File: src/rtl/data_proc_pipe.sv
// data_proc_pipe: two-stage valid/ready arithmetic pipeline.
// S1 captures operands and opcode; S2 computes the W+1-bit signed result,
// the overflow/saturation flag and maintains a running accumulator.
//
// Handshake: a transfer happens on a rising edge where valid and ready are
// both 1. Ready never depends on the matching valid in the same cycle;
// in_ready is derived only from registered occupancy and out_ready. Once
// out_valid is raised, c/ovf/out_valid stay stable until out_ready is seen.
module data_proc_pipe #(
    parameter int W   = 8,
    parameter int SAT = 0
) (
    input  logic         clk,
    input  logic         rst_n,
    input  logic [W-1:0] a,
    input  logic [W-1:0] b,
    input  logic [2:0]   op,
    input  logic         in_valid,
    output logic         in_ready,
    output logic [W:0]   c,
    output logic         ovf,
    output logic         out_valid,
    input  logic         out_ready
);

    localparam logic [2:0] OP_PASS_A = 3'b000;
    localparam logic [2:0] OP_PASS_B = 3'b001;
    localparam logic [2:0] OP_ADD    = 3'b010;
    localparam logic [2:0] OP_SUB    = 3'b011;
    localparam logic [2:0] OP_ACC    = 3'b100;
    localparam logic [2:0] OP_LOAD   = 3'b101;
    localparam logic [2:0] OP_MAX    = 3'b110;
    localparam logic [2:0] OP_MIN    = 3'b111;

    // Saturation limits of the W+1-bit accumulator.
    localparam logic [W:0] ACC_MAX = {1'b0, {W{1'b1}}};
    localparam logic [W:0] ACC_MIN = {1'b1, {W{1'b0}}};

    // Stage 1 holding registers.
    logic [W-1:0] r_a;
    logic [W-1:0] r_b;
    logic [2:0]   r_op;
    logic         r_s1_valid;

    // Running accumulator, touched only by OP_ACC / OP_LOAD.
    logic [W:0]   r_acc;

    // Stage enables and the S1->S2 move strobe.
    logic         w_en1;
    logic         w_en2;
    logic         w_s1_move;

    // Sign-extended operands and datapath results.
    logic [W:0]   w_a_ext;
    logic [W:0]   w_b_ext;
    logic [W+1:0] w_acc_sum;
    logic         w_acc_oflow;
    logic [W:0]   w_res;
    logic         w_ovf;
    logic [W:0]   w_acc_nxt;
    logic         w_acc_load;

    // S2 may take new data when it is empty or being drained this edge;
    // S1 may take new data when it is empty or moving into S2 this edge.
    assign w_en2     = !out_valid || out_ready;
    assign w_en1     = !r_s1_valid || w_en2;
    assign in_ready  = w_en1;
    assign w_s1_move = w_en2 && r_s1_valid;

    // All arithmetic is done on operands widened by one sign bit.
    assign w_a_ext = {r_a[W-1], r_a};
    assign w_b_ext = {r_b[W-1], r_b};

    // Accumulate with one guard bit so the true sum is always representable;
    // overflow of the W+1-bit result shows up as the two top bits differing.
    always_comb begin
        w_acc_sum   = {r_acc[W], r_acc} + {w_a_ext[W], w_a_ext};
        w_acc_oflow = w_acc_sum[W+1] ^ w_acc_sum[W];
    end

    // Result, flag and accumulator-next selection for the op held in S1.
    always_comb begin
        w_res      = '0;
        w_ovf      = 1'b0;
        w_acc_nxt  = r_acc;
        w_acc_load = 1'b0;
        case (r_op)
            OP_PASS_A: w_res = w_a_ext;
            OP_PASS_B: w_res = w_b_ext;
            OP_ADD:    w_res = w_a_ext + w_b_ext;
            OP_SUB:    w_res = w_a_ext - w_b_ext;
            OP_ACC: begin
                w_acc_load = 1'b1;
                w_ovf      = w_acc_oflow;
                if ((SAT != 0) && w_acc_oflow) begin
                    // Sign of the guard bit tells which rail was crossed.
                    w_acc_nxt = w_acc_sum[W+1] ? ACC_MIN : ACC_MAX;
                end else begin
                    w_acc_nxt = w_acc_sum[W:0];
                end
                w_res = w_acc_nxt;
            end
            OP_LOAD: begin
                w_acc_load = 1'b1;
                w_acc_nxt  = w_a_ext;
                w_res      = w_a_ext;
            end
            OP_MAX: w_res = ($signed(w_a_ext) >= $signed(w_b_ext)) ? w_a_ext : w_b_ext;
            OP_MIN: w_res = ($signed(w_a_ext) <= $signed(w_b_ext)) ? w_a_ext : w_b_ext;
            default: w_res = '0;
        endcase
    end

    // Stage 1: capture a new transaction whenever S1 is free to advance.
    always_ff @(posedge clk or negedge rst_n) begin
        if (!rst_n) begin
            r_s1_valid <= 1'b0;
            r_a        <= '0;
            r_b        <= '0;
            r_op       <= '0;
        end else if (w_en1) begin
            r_s1_valid <= in_valid;
            if (in_valid) begin
                r_a  <= a;
                r_b  <= b;
                r_op <= op;
            end
        end
    end

    // Stage 2: register result and flag; hold everything while stalled.
    always_ff @(posedge clk or negedge rst_n) begin
        if (!rst_n) begin
            out_valid <= 1'b0;
            c         <= '0;
            ovf       <= 1'b0;
        end else if (w_en2) begin
            out_valid <= r_s1_valid;
            if (r_s1_valid) begin
                c   <= w_res;
                ovf <= w_ovf;
            end
        end
    end

    // Accumulator: updates only as an accumulate/load op enters S2.
    always_ff @(posedge clk or negedge rst_n) begin
        if (!rst_n) begin
            r_acc <= '0;
        end else if (w_s1_move && w_acc_load) begin
            r_acc <= w_acc_nxt;
        end
    end

endmodule

File: config.mk
export PLATFORM = asap7
export DESIGN_NAME = data_proc_pipe
export DESIGN_NICKNAME = d
export VERILOG_FILES = /design/src/rtl/data_proc_pipe.sv
export SDC_FILE = /design/constraint.sdc
export NUM_CORES = 1
export LEC_CHECK = 0
export ABC_CLOCK_PERIOD_IN_PS = 420
export BUFFER_PORTS_ARGS = -buffer_cell BUFx2_ASAP7_75t_R
export CAP_MARGIN = 5
export CORE_MARGIN = 2.5
export CORE_UTILIZATION = 28
export CORNER = BC
export DETAILED_ROUTE_END_ITERATION = 10
export GPL_TIMING_DRIVEN = 0
export SETUP_SLACK_MARGIN = 2.0
export SLEW_MARGIN = 20
export SYNTH_ARGS = -nofsm -noshare
export SYNTH_HDL_FRONTEND = slang
export SYNTH_SLANG_ARGS = --single-unit
export TNS_END_PERCENT = 50
File: constraint.sdc
# times in ps, capacitances in fF
create_clock -name clk -period 420 [get_ports clk]
set_input_delay 84 -clock clk [delete_from_list [all_inputs] [get_ports clk]]
set_output_delay 84 -clock clk [all_outputs]
set_load 5 [all_outputs]
==> results of run 1 <==
-- logic make-up after synthesis --
logic type | after synthesis | share of synthesized area (%)
other | 1 | 0.0834
adders and majority gates | 19 | 5.31
xor gates and xnor gates | 35 | 10.8
buffers and inverters | 78 | 10.2
AOI/OAI and AO/OA | 116 | 26.2
and+or+nand+nor | 108 | 18.5
DFF | 40 | 28.9
-- critical path, stage by stage (launching register included) --
cell and delay [ps]:
DFFASRHQNx1 45, BUFx6f 19, BUFx6f 17, OA211x2 23
AO221x1 30, MAJx2 25, AO21x1 18, MAJx2 21
MAJx2 22, FAx1 20, INVx1 16, OR4x1 30
OA211x2 31, OA21x2 19, OA221x2 25, OAI21x1 7
OA31x2 22
-- per-stage QoR --
| step | cell area, µm² | power, mW | cells | hold slack, ps | setup slack [ps] |
|---|---|---|---|---|---|
| global route | 60.7 | 0.924 | 580 | 40.4 | 4.31 |
| global placement | 59.5 | 0.790 | 568 | 38.9 | -0.238 |
| finish | 60.7 | 0.890 | 580 | 38.8 | 13.6 |
| detailed placement | 59.5 | 0.796 | 568 | 39.0 | -0.615 |
| CTS | 60.5 | 0.894 | 578 | 39.1 | 6.97 |
| floorplan | 54.2 | 0.722 | 436 | 37.2 | 28.5 |
-- synth_stat cells, drive strengths merged, types with 2 or more instances --
master / count / share of area, %
BUF: 34 / 6.4
OA31: 2 / 0.83
NAND2: 16 / 2.7
NOR2: 28 / 4.8
OA21: 17 / 3.3
AO221: 9 / 2.5
OAI21: 8 / 1.8
OA222: 3 / 1.0
INV: 44 / 3.7
MAJ: 15 / 3.8
AND3: 12 / 2.0
OA221: 2 / 0.89
XNOR2: 23 / 7.1
AND2: 18 / 3.0
OA211: 17 / 3.8
DFFASRHQN: 40 / 29
OA22: 5 / 1.4
OR3: 14 / 2.4
AO21: 36 / 6.0
AOI21: 6 / 1.3
AOI22: 3 / 0.83
OAI22: 3 / 0.83
OR4: 8 / 1.6
XOR2: 12 / 3.7
OR2: 11 / 1.9
FA: 4 / 1.6
-- repair_timing --
| action | in CTS | in global routing |
|---|---|---|
| setup buffers | 2 | 2 |
| pin swaps | 1 | 1 |
| setup endpoints to repair | 1 | 1 |
-- routing by layer --
layer	routed length [µm]	track usage (%)	up-vias	share of wire, %
M4	122	1.65	28	9.8
M7	0	0	-	0
M5	36	1.10	2	2.9
M6	0	0	0	0
M3	587	8.51	207	47
M2	494	9.82	2210	40
M1	-	-	1469	-
-- cell type report --
class / instances / area, µm²
flip-flops and latches: 40 / 15.2
tie cells: 40 / 1.75
clock inverters: 2 / 0.175
multi-input cells: 278 / 31.9
repair buffers: 38 / 2.83
plain buffers: 34 / 3.38
inverters: 44 / 1.95
well taps: 98 / 2.86
fillers: 883 / 119
clock buffers: 6 / 0.685
-- report_power, final --
part | switching [mW] | total (mW) | internal (mW)
logic | 0.277 | 0.581 | 0.305
registers | 0.0316 | 0.213 | 0.181
clock network | 0.0541 | 0.0963 | 0.0423
total | 0.362 | 0.890 | 0.528
-- state kept, by name, summed over array words and instances, names as in the netlist --
| name | cells |
|---|---|
| c | 9 |
| out_valid | 1 |
| ovf | 1 |
| r_a | 8 |
| r_acc | 9 |
| r_b | 8 |
| r_op | 3 |
| r_s1_valid | 1 |
-- cells in the final DEF (no fill, tap or decap), types with 17 or more instances in the layout --
master / netlist / routed
AO21x1: 35 / 35
XNOR2x2: 19 / 19
OA21x2: 17 / 17
INVx1: 43 / 43
BUFx2: 11 / 45
OA211x2: 17 / 17
TIEHIx1: 1 / 40
DFFASRHQNx1: 40 / 40
NOR2x1: 27 / 27
AND2x2: 18 / 18
-- how the worst max path moves through the flow --
stage | slack, ps | depth (start not counted) | end
after detailed placement | -0.6 | 15 | c[5]
after global placement | -0.2 | 15 | c[5]
after global routing | 4 | 16 | c[5]
after CTS | 7 | 16 | c[5]
after floorplan | 29 | 16 | c[5]
final | 14 | 16 | c[5]
==> summary.md, run 1 <==
| Metric | Value |
|---|---|
| DRT antenna net count | `0` |
| Routability Congestion | `0.557` |
| Critical path required time | `around 450 ps` |
| Startpoint types | `flip-flop` |
| Maxcap violations | `0` |
| Period utilization | `between 90% and 100%` |
| Vias post-DR | `3916` |
| HP Start | `c[2]` |
| Yosys warns | `1` |
| Die X-Extent | `between 15 and 20 µm` |
| Setup crit start | `r_a[2]` |
| Fin Setup TNS | `0 ps` |
| P per Cell Area | `~15000 nW/µm²` |
| Hold Buf Count CTS | `0` |
| Largest net degree at the start of global routing | `a little over 40` |
| Reg2reg path depth | `16` |
| Hold Crit Class | `reg2reg` |
| Post_cts resized | `0` |
| CTS tree | `done` |
| Post-Syn Area | `approximately 52 µm²` |
| Average size of a mapped cell | `approximately 0.13 µm²` |
| Layout cell share with drive strength beyond 1 | `approximately 43%` |
| DRC Markers | `0` |
| IO Pins | `35` |
| Die H | `18.7 µm` |
| Fin util | `about a third` |
| Reg-to-reg critical path startpoint | `r_a[2]` |
| Status | `completed` |
| Reg2reg end | `c[5]` |
| VDD IR max | `between 2 and 3 mV` |
| Worst Hold End | `c[2]` |
| Hold path depth | `1` |
| Later-pin clock latency in the skew report | `roughly 44 ps` |
| Detailed placement HPWL | `961 µm` |
| Period minus WS final | `approximately 400 ps` |
| Total wire length | `1.24 mm` |
| Flop-to-flop setup slack | `approximately 14 ps` |
| Arrival time worst endpoint | `about 440 ps` |
| CTS H-Tree Depth | `2` |
| DRT iter0 DRCs | `about 110` |
| Sequential element share of the synthesized area | `about 29%` |
| Measured slew at the worst slew-check pin | `between 100 and 150 ps` |
| Ant. Diodes | `0` |
| # setup viols final | `0` |
| Vias in the first global route | `about 3600` |
| Mapped Cells | `roughly 400` |
| Final Hold Fails | `0` |
| Wirelength per Cell | `between 2 and 2.5 µm` |
| WS Path Type | `reg2reg` |
| Grt total ovfl | `0` |
| CTS root buf | `BUFx4` |
| Die ar. | `between 300 and 400 µm²` |
| GRT Util Overall | `4.34%` |
| First-pass GRT wire length | `1.92 mm` |
| Slew headroom | `56.7%` |
| # nets final | `between 500 and 600` |
| 1st-pass router iterations | `4` |
| Yosys reg bits | `40` |
| Layout Skew | `roughly 2.5 ps` |
| CORE AREA | `about 180 µm²` |
| Unrepaired setup endpoints after global routing | `no` |
| Post-synthesis cell type count | `44` |
| Share of flip-flops with an asynchronous set or reset | `between 90% and 100%` |
| Via density per instance | `~6.8` |
| Layout area overhead | `15.7%` |
| Crit path capture type | `flip-flop` |
| Row count | `49` |
| Clk slew on worst S/H paths | `between 15 and 20 ps` |
| Static leakage | `~34 nW` |
| CTS Sinks | `40` |
| Port-buffer cells | `34` |
| Worst Path Max Fanout | `10` |
| Post-synth top flop | `DFFASRHQNx1` |
| Number of buffers created by CTS | `5` |
| Max-slew violation count | `0` |
| Fmax achieved | `approximately 2500 MHz` |
| Starting Density | `29.1%` |
| Longest Clk Path Bufs | `2` |
No activity file was read; power rests on OpenSTA's default activity.
==> run 2, diff against run 1 <==
--- a/config.mk
+++ b/config.mk
@@ -8,7 +8,7 @@
 export ABC_CLOCK_PERIOD_IN_PS = 420
 export BUFFER_PORTS_ARGS = -buffer_cell BUFx2_ASAP7_75t_R
 export CAP_MARGIN = 5
-export CORE_MARGIN = 2.5
+export CORE_MARGIN = 1
 export CORE_UTILIZATION = 28
 export CORNER = BC
 export DETAILED_ROUTE_END_ITERATION = 10
==> run 2 against run 1 <==
  * Sequential power about the same
  * Via count shrank 2.0%
  * Global-route usage rose by 1.6 points
  * Sequential cell count is the same
  * Non-clock buffer count stayed put
  * Combinational power is essentially flat
  * Fmax fell by 0.84%
  * Critical path depth unchanged
  * Hold slack better by 0.49 ps
  * Final area down 0.24%
  * Clock skew increased by 0.11 ps
  * First-iteration DRC count decreased by 33%
  * Critical path type unchanged
  * Critical endpoint unchanged
==> summary.md, run 2 (same netlist as run 1, synthesis figures left out) <==
| Metric | Value |
|---|---|
| Maxcap violations | `0` |
| Reg2reg path depth | `16` |
| Port-buffer cells | `34` |
| Vias post-DR | `roughly 3800` |
| Fmax achieved | `roughly 2400 MHz` |
| Final Instance Count excl. Fillers | `roughly 580` |
| Fin util | `between 30% and 40%` |
| Largest net degree at the start of global routing | `41` |
| P per Cell Area | `approximately 14000 nW/µm²` |
| Largest registers | `c x9, r_acc x9` |
| CP Buf/Inv Count | `3` |
| CP top delay family | `compound AO/OA/AOI/OAI gates` |
| Die H | `15.7 µm` |
| CP Cell Sequence | `BUFx6f -> BUFx6f -> OA211x2 -> AO221x1 -> MAJx2 -> AO21x1 -> MAJx2 -> MAJx2 -> FAx1 -> INVx1 -> OR4x1 -> OA211x2 -> OA21x2 -> OA221x2 -> OAI21x1 -> OA31x2` |
| Slew headroom | `55.9%` |
| Clk slew on worst S/H paths | `18 ps` |
| Max-slew violation count | `0` |
| Routability Congestion | `~0.55` |
| DRT antenna net count | `0` |
| Commonest cells after routing, fill and taps aside | `BUFx2 (45), INVx1 (43), DFFASRHQNx1 (40), TIEHIx1 (40), AO21x1 (35)` |
| Hold Crit Class | `reg2reg` |
| Via density per instance | `6.60` |
| Total wire length | `roughly 1.2 mm` |
| Layout Skew | `between 2 and 3 ps` |
| Measured slew at the worst slew-check pin | `141 ps` |
| Reg-to-reg critical path startpoint | `r_a[2]` |
| Crit path capture type | `flip-flop` |
| Critical path required time | `around 450 ps` |
| Wirelength per Cell | `roughly 2 µm` |
| Ant. Diodes | `0` |
| Row count | `50` |
| Placed cells | `570` |
| IO Pins | `35` |
| HP Start | `c[2]` |
| CORE AREA | `approximately 180 µm²` |
| Hold path depth | `1` |
| # setup viols final | `0` |
| CTS H-Tree Depth | `2` |
| Final Hold Fails | `0` |
| Worst Hold End | `c[2]` |
| Die ar. | `246 µm²` |
| Register area | `15.2 µm²` |
| First-pass GRT wire length | `around 1.8 mm` |
| Multi-input gate area | `31.9 µm²` |
| Longest Clk Path Bufs | `2` |
| Later-pin clock latency in the skew report | `around 44 ps` |
| Layout area overhead | `15.5%` |
| Startpoint types | `flip-flop` |
| Final Power | `between 0.8 and 0.9 mW` |
| Number of buffers created by CTS | `5` |
| Layout cell share with drive strength beyond 1 | `42.8%` |
| Period minus WS final | `between 400 and 500 ps` |
| 1st-pass router iterations | `4` |
| Unrepaired setup endpoints after global routing | `no` |
| M2 wire length | `between 500 and 600 µm` |
| Most common cell on crit path | `MAJx2` |
| Reg2reg end | `c[5]` |
| Static leakage | `33.9 nW` |
| # nets final | `~510` |
| CP max-delay cell | `DFFASRHQNx1` |
| Most common cell after layout, fill and taps aside | `BUFx2` |
| Flop-to-flop setup slack | `~10 ps` |
| Status | `completed` |
| DRT iter0 DRCs | `just over 70` |
| Fin area | `between 60 and 70 µm²` |
| Die X-Extent | `~16 µm` |
| Period utilization | `just under 100%` |
| CTS Sinks | `40` |
| Vias in the first global route | `between 3000 and 4000` |
| Detailed placement HPWL | `about 900 µm` |
| WS Path Type | `reg2reg` |
| Starting Density | `between 20% and 30%` |
| Worst path max stage delay | `44 ps` |
| Routed M4 length | `approximately 75 µm` |
| Placed inst area | `59.6 µm²` |
| Grt total ovfl | `0` |
| GRT Util Overall | `5.93%` |
| VDD IR max | `2.28 mV` |
| FILL cells | `between 800 and 900` |
| DRC Markers | `0` |
| CTS root buf | `BUFx4` |
| Arrival time worst endpoint | `between 400 and 500 ps` |
| CTS tree | `done` |
| WL M3 | `581 µm` |
| Worst Path Max Fanout | `10` |
| Hold slack | `between 30 and 40 ps` |
## run 2: changes by cell type in the layout (fill, tap and decap cells not counted), sizes merged
cell	change
BUF	-1
## run 2: how the worst max path moves through the flow
stage                      start   end  slack (ps)  cells after the start
final                     r_a[2]  c[5]          10                     16
after global routing      r_a[2]  c[5]           2                     16
after CTS                 r_a[2]  c[5]           9                     16
after detailed placement  r_b[0]  c[5]          -1                     15
after global placement    r_b[0]  c[5]        -0.3                     15
after floorplan           r_a[2]  c[5]          29                     16
## run 2: layout make-up
| type | count | area share [%] |
|---|---|---|
| multi-input combinational | 278 | 52.7 |
| sequential | 40 | 25.0 |
| buffer | 34 | 5.58 |
| tap | 100 | 4.81 |
| timing repair buffer | 38 | 4.67 |
| inverter | 44 | 3.23 |
| tie | 40 | 2.89 |
| clock buffer | 5 | 0.843 |
| clock inverter | 2 | 0.241 |
## run 2: worst reg2reg max path, stage by stage (launching register included)
cell and delay, ps:
DFFASRHQNx1 44, BUFx6f 19, BUFx6f 17, OA211x2 24, AO221x1 30, MAJx2 25
AO21x1 19, MAJx2 21, MAJx2 21, FAx1 19, INVx1 17, OR4x1 34
OA211x2 33, OA21x2 19, OA221x2 26, OAI21x1 7, OA31x2 22
## run 2: where the power goes
part | total [mW] | switching [mW] | internal (mW) | leakage [nW]
Sequential | 0.213 | 0.0315 | 0.181 | 4.70
Combinational | 0.581 | 0.275 | 0.306 | 28.7
Clock | 0.0826 | 0.0514 | 0.0312 | 0.478
## run 2: repair_timing
| item | in CTS | in global routing |
|---|---|---|
| gates resized for setup | 0 | 0 |
| pin swaps | 0 | 1 |
| setup buffers | 2 | 2 |
| cloned | 0 | 0 |
| hold buffers | 0 | 0 |
| endpoints found under the setup margin | 1 | 1 |
## run 2: routing by layer
metal  up-vias  share of wire, %  global-route usage [%]
M5           0               1.6                    1.12
M1        1465                 -                       -
M4          21               6.4                    1.54
M7           -                 0                       0
M3         175                49                    11.8
M6           0                 0                       0
M2        2176                43                    14.3
## run 2: metrics by stage
step                      setup TNS, ps  worst slack (ps)
final                                 0              10.2
after global routing                  0              1.95
after CTS                             0              9.08
after detailed placement          -1.39             -1.39
after global placement           -0.312            -0.312
after floorplan                       0              28.5
==> run 3, diff against run 2 <==
--- a/config.mk
+++ b/config.mk
@@ -11,6 +11,7 @@
 export CORE_MARGIN = 1
 export CORE_UTILIZATION = 28
 export CORNER = BC
+export CTS_BUF_LIST = BUFx8_ASAP7_75t_R
 export DETAILED_ROUTE_END_ITERATION = 10
 export GPL_TIMING_DRIVEN = 0
 export SETUP_SLACK_MARGIN = 2.0
==> run 3 against run 2 <==
  * Register-to-register slack improved by 6 ps
  * Largest power group unchanged
  * Hold slack better by 0.20 ps
  * Critical endpoint unchanged
  * Critical path depth stayed put
  * Clock skew shrank 0.82 ps
  * Global-route usage about the same
==> summary.md, run 3 (same netlist as run 1, synthesis figures left out) <==
| Metric | Value |
|---|---|
| Reg2reg end | `c[5]` |
| Most common cell after layout, fill and taps aside | `BUFx2` |
| Worst path max stage delay | `roughly 43 ps` |
| Grt total ovfl | `0` |
| Reg2reg path depth | `16` |
| Ant. Diodes | `0` |
| Wirelength per Cell | `2.03 µm` |
| Total wire length | `roughly 1.2 mm` |
| Switch share | `~40%` |
| Arrival time worst endpoint | `approximately 430 ps` |
| CP Cell Sequence | `BUFx6f -> BUFx6f -> OA211x2 -> AO221x1 -> MAJx2 -> AO21x1 -> MAJx2 -> MAJx2 -> FAx1 -> INVx1 -> OR4x1 -> OA211x2 -> OA21x2 -> OA221x2 -> OAI21x1 -> OA31x2` |
| Clock network power share | `12.1%` |
| Hold slack | `slightly below 40 ps` |
| Setup ws final | `~16 ps` |
| P per Cell Area | `about 15000 nW/µm²` |
| DRT iter0 DRCs | `between 60 and 70` |
| Hold Crit Class | `reg2reg` |
| VDD IR max | `2.59 mV` |
| Internal power | `between 0.5 and 0.6 mW` |
| CTS tree | `done` |
| DRT antenna net count | `0` |
| FILL cells | `roughly 890` |
| Post_cts resized | `0` |
| Worst Path Max Fanout | `10` |
| Longest Clk Path Bufs | `2` |
| Fin util | `33.2%` |
| Slew headroom | `around 56%` |
| Period minus WS final | `404 ps` |
| Final Hold Fails | `0` |
| Vias in the first global route | `approximately 3500` |
| Via density per instance | `around 6.7` |
| Layout cell share with drive strength beyond 1 | `about 43%` |
| Most common cell on crit path | `MAJx2` |
| Measured slew at the worst slew-check pin | `~140 ps` |
| Layout Skew | `~1.8 ps` |
| Detailed placement HPWL | `approximately 900 µm` |
| Hold Buf Count CTS | `0` |
| Logic pwr share | `approximately 64%` |
| CTS Sinks | `40` |
| Die H | `15.7 µm` |
| Later-pin clock latency in the skew report | `about 38 ps` |
| Status | `completed` |
| Row count | `50` |
| # nets final | `between 500 and 600` |
| Die X-Extent | `15.7 µm` |
| Port-buffer cells | `34` |
| Starting Density | `between 20 and 30%` |
| Placed inst area | `between 50 and 60 µm²` |
| HP Start | `c[2]` |
| # setup viols final | `0` |
| Routability Congestion | `around 0.55` |
| CTS H-Tree Depth | `2` |
| Hold path depth | `1` |
| Max-slew violation count | `0` |
| Reg-to-reg critical path startpoint | `r_a[2]` |
| Flop-to-flop setup slack | `~16 ps` |
| Clk slew on worst S/H paths | `between 10 and 15 ps` |
| Seq pwr share | `23.6%` |
| Final Instance Count excl. Fillers | `582` |
| Largest net degree at the start of global routing | `41` |
| Number of buffers created by CTS | `5` |
| Crit path capture type | `flip-flop` |
| Switching power | `about 0.36 mW` |
| Vias post-DR | `between 3000 and 4000` |
| Period utilization | `a little over nine tenths` |
| 1st-pass router iterations | `4` |
| Static leakage | `34.4 nW` |
| Placed cells | `570` |
| Worst Hold End | `c[2]` |
| Critical path required time | `roughly 440 ps` |
| Largest registers | `c x9, r_acc x9` |
| CORE AREA | `184 µm²` |
| Die ar. | `roughly 250 µm²` |
| Fin area | `approximately 60 µm²` |
| Commonest cells after routing, fill and taps aside | `BUFx2 (45), INVx1 (43), DFFASRHQNx1 (40), TIEHIx1 (40), AO21x1 (35)` |
| DRC Markers | `0` |
| Fmax achieved | `about 2500 MHz` |
| WS Path Type | `reg2reg` |
| CP max-delay cell | `DFFASRHQNx1` |
| First-pass GRT wire length | `approximately 1.8 mm` |
| Maxcap violations | `0` |
| GRT Util Overall | `under 10%` |
| Fin Setup TNS | `0 ps` |
| Place WS | `-1.39 ps` |
| CTS root buf | `BUFx8` |
| Final Power | `between 0.9 and 1 mW` |
| Unrepaired setup endpoints after global routing | `no` |
| Startpoint types | `flip-flop` |
| IO Pins | `35` |
| Layout area overhead | `16.3%` |
-- run 3: changes by cell type in the layout (fill, tap and decap cells not counted) --
cell and delta:
BUFx4 -5, BUFx8 +5, BUFx3 +1
-- run 3: final cells by class --
type | count | area, µm² | share of cell area, %
plain buffers | 34 | 3.38 | 5.54
clock buffers | 5 | 0.875 | 1.43
clock inverters | 2 | 0.146 | 0.239
inverters | 44 | 1.95 | 3.20
multi-input cells | 278 | 31.9 | 52.3
flip-flops and latches | 40 | 15.2 | 24.9
well taps | 100 | 2.92 | 4.78
tie cells | 40 | 1.75 | 2.87
repair buffers | 39 | 2.92 | 4.78
-- run 3: how the worst max path moves through the flow --
stage               endpoint  cells after the start  startpoint  slack [ps]
floorplan               c[5]                     16      r_a[2]          29
global placement        c[5]                     15      r_b[0]        -0.3
detailed placement      c[5]                     15      r_b[0]          -1
CTS                     c[5]                     16      r_a[2]           9
global route            c[5]                     16      r_a[2]           7
finish                  c[5]                     16      r_a[2]          16
-- run 3: routing by layer --
layer / GRT usage, % / vias up / wire length (µm)
M5: 1.12 / 0 / 19
M6: 0 / 0 / 0
M2: 14.3 / 2188 / 493
M7: 0 / - / 0
M1: - / 1468 / -
M4: 1.54 / 21 / 85
M3: 11.8 / 197 / 584
-- run 3: critical path: cells and delay by family, from the launching register on --
kind                       cells  cell delay, ps
adders and majority gates      4              86
buffers and inverters          3              53
and+or+nand+nor                1              30
AOI/OAI and AO/OA              8             175
DFF                            1              43
-- run 3: power by group through the flow --
| stage | clock [mW] | sequential, mW | combinational (mW) |
|---|---|---|---|
| 6_report | 0.110 | 0.213 | 0.582 |
| 5_1_grt | 0.116 | 0.216 | 0.607 |
| 4_1_cts | 0.112 | 0.214 | 0.580 |
| 3_5_place_dp | 0 | 0.217 | 0.576 |
| 3_3_place_gp | 0 | 0.217 | 0.572 |
| 2_1_floorplan | 0 | 0.213 | 0.509 |
-- run 3: timing repair --
item                       4_1_cts  5_1_grt
cloned                           0        0
setup endpoints to repair        1        1
setup buffers                    2        3
pin swaps                        0        1
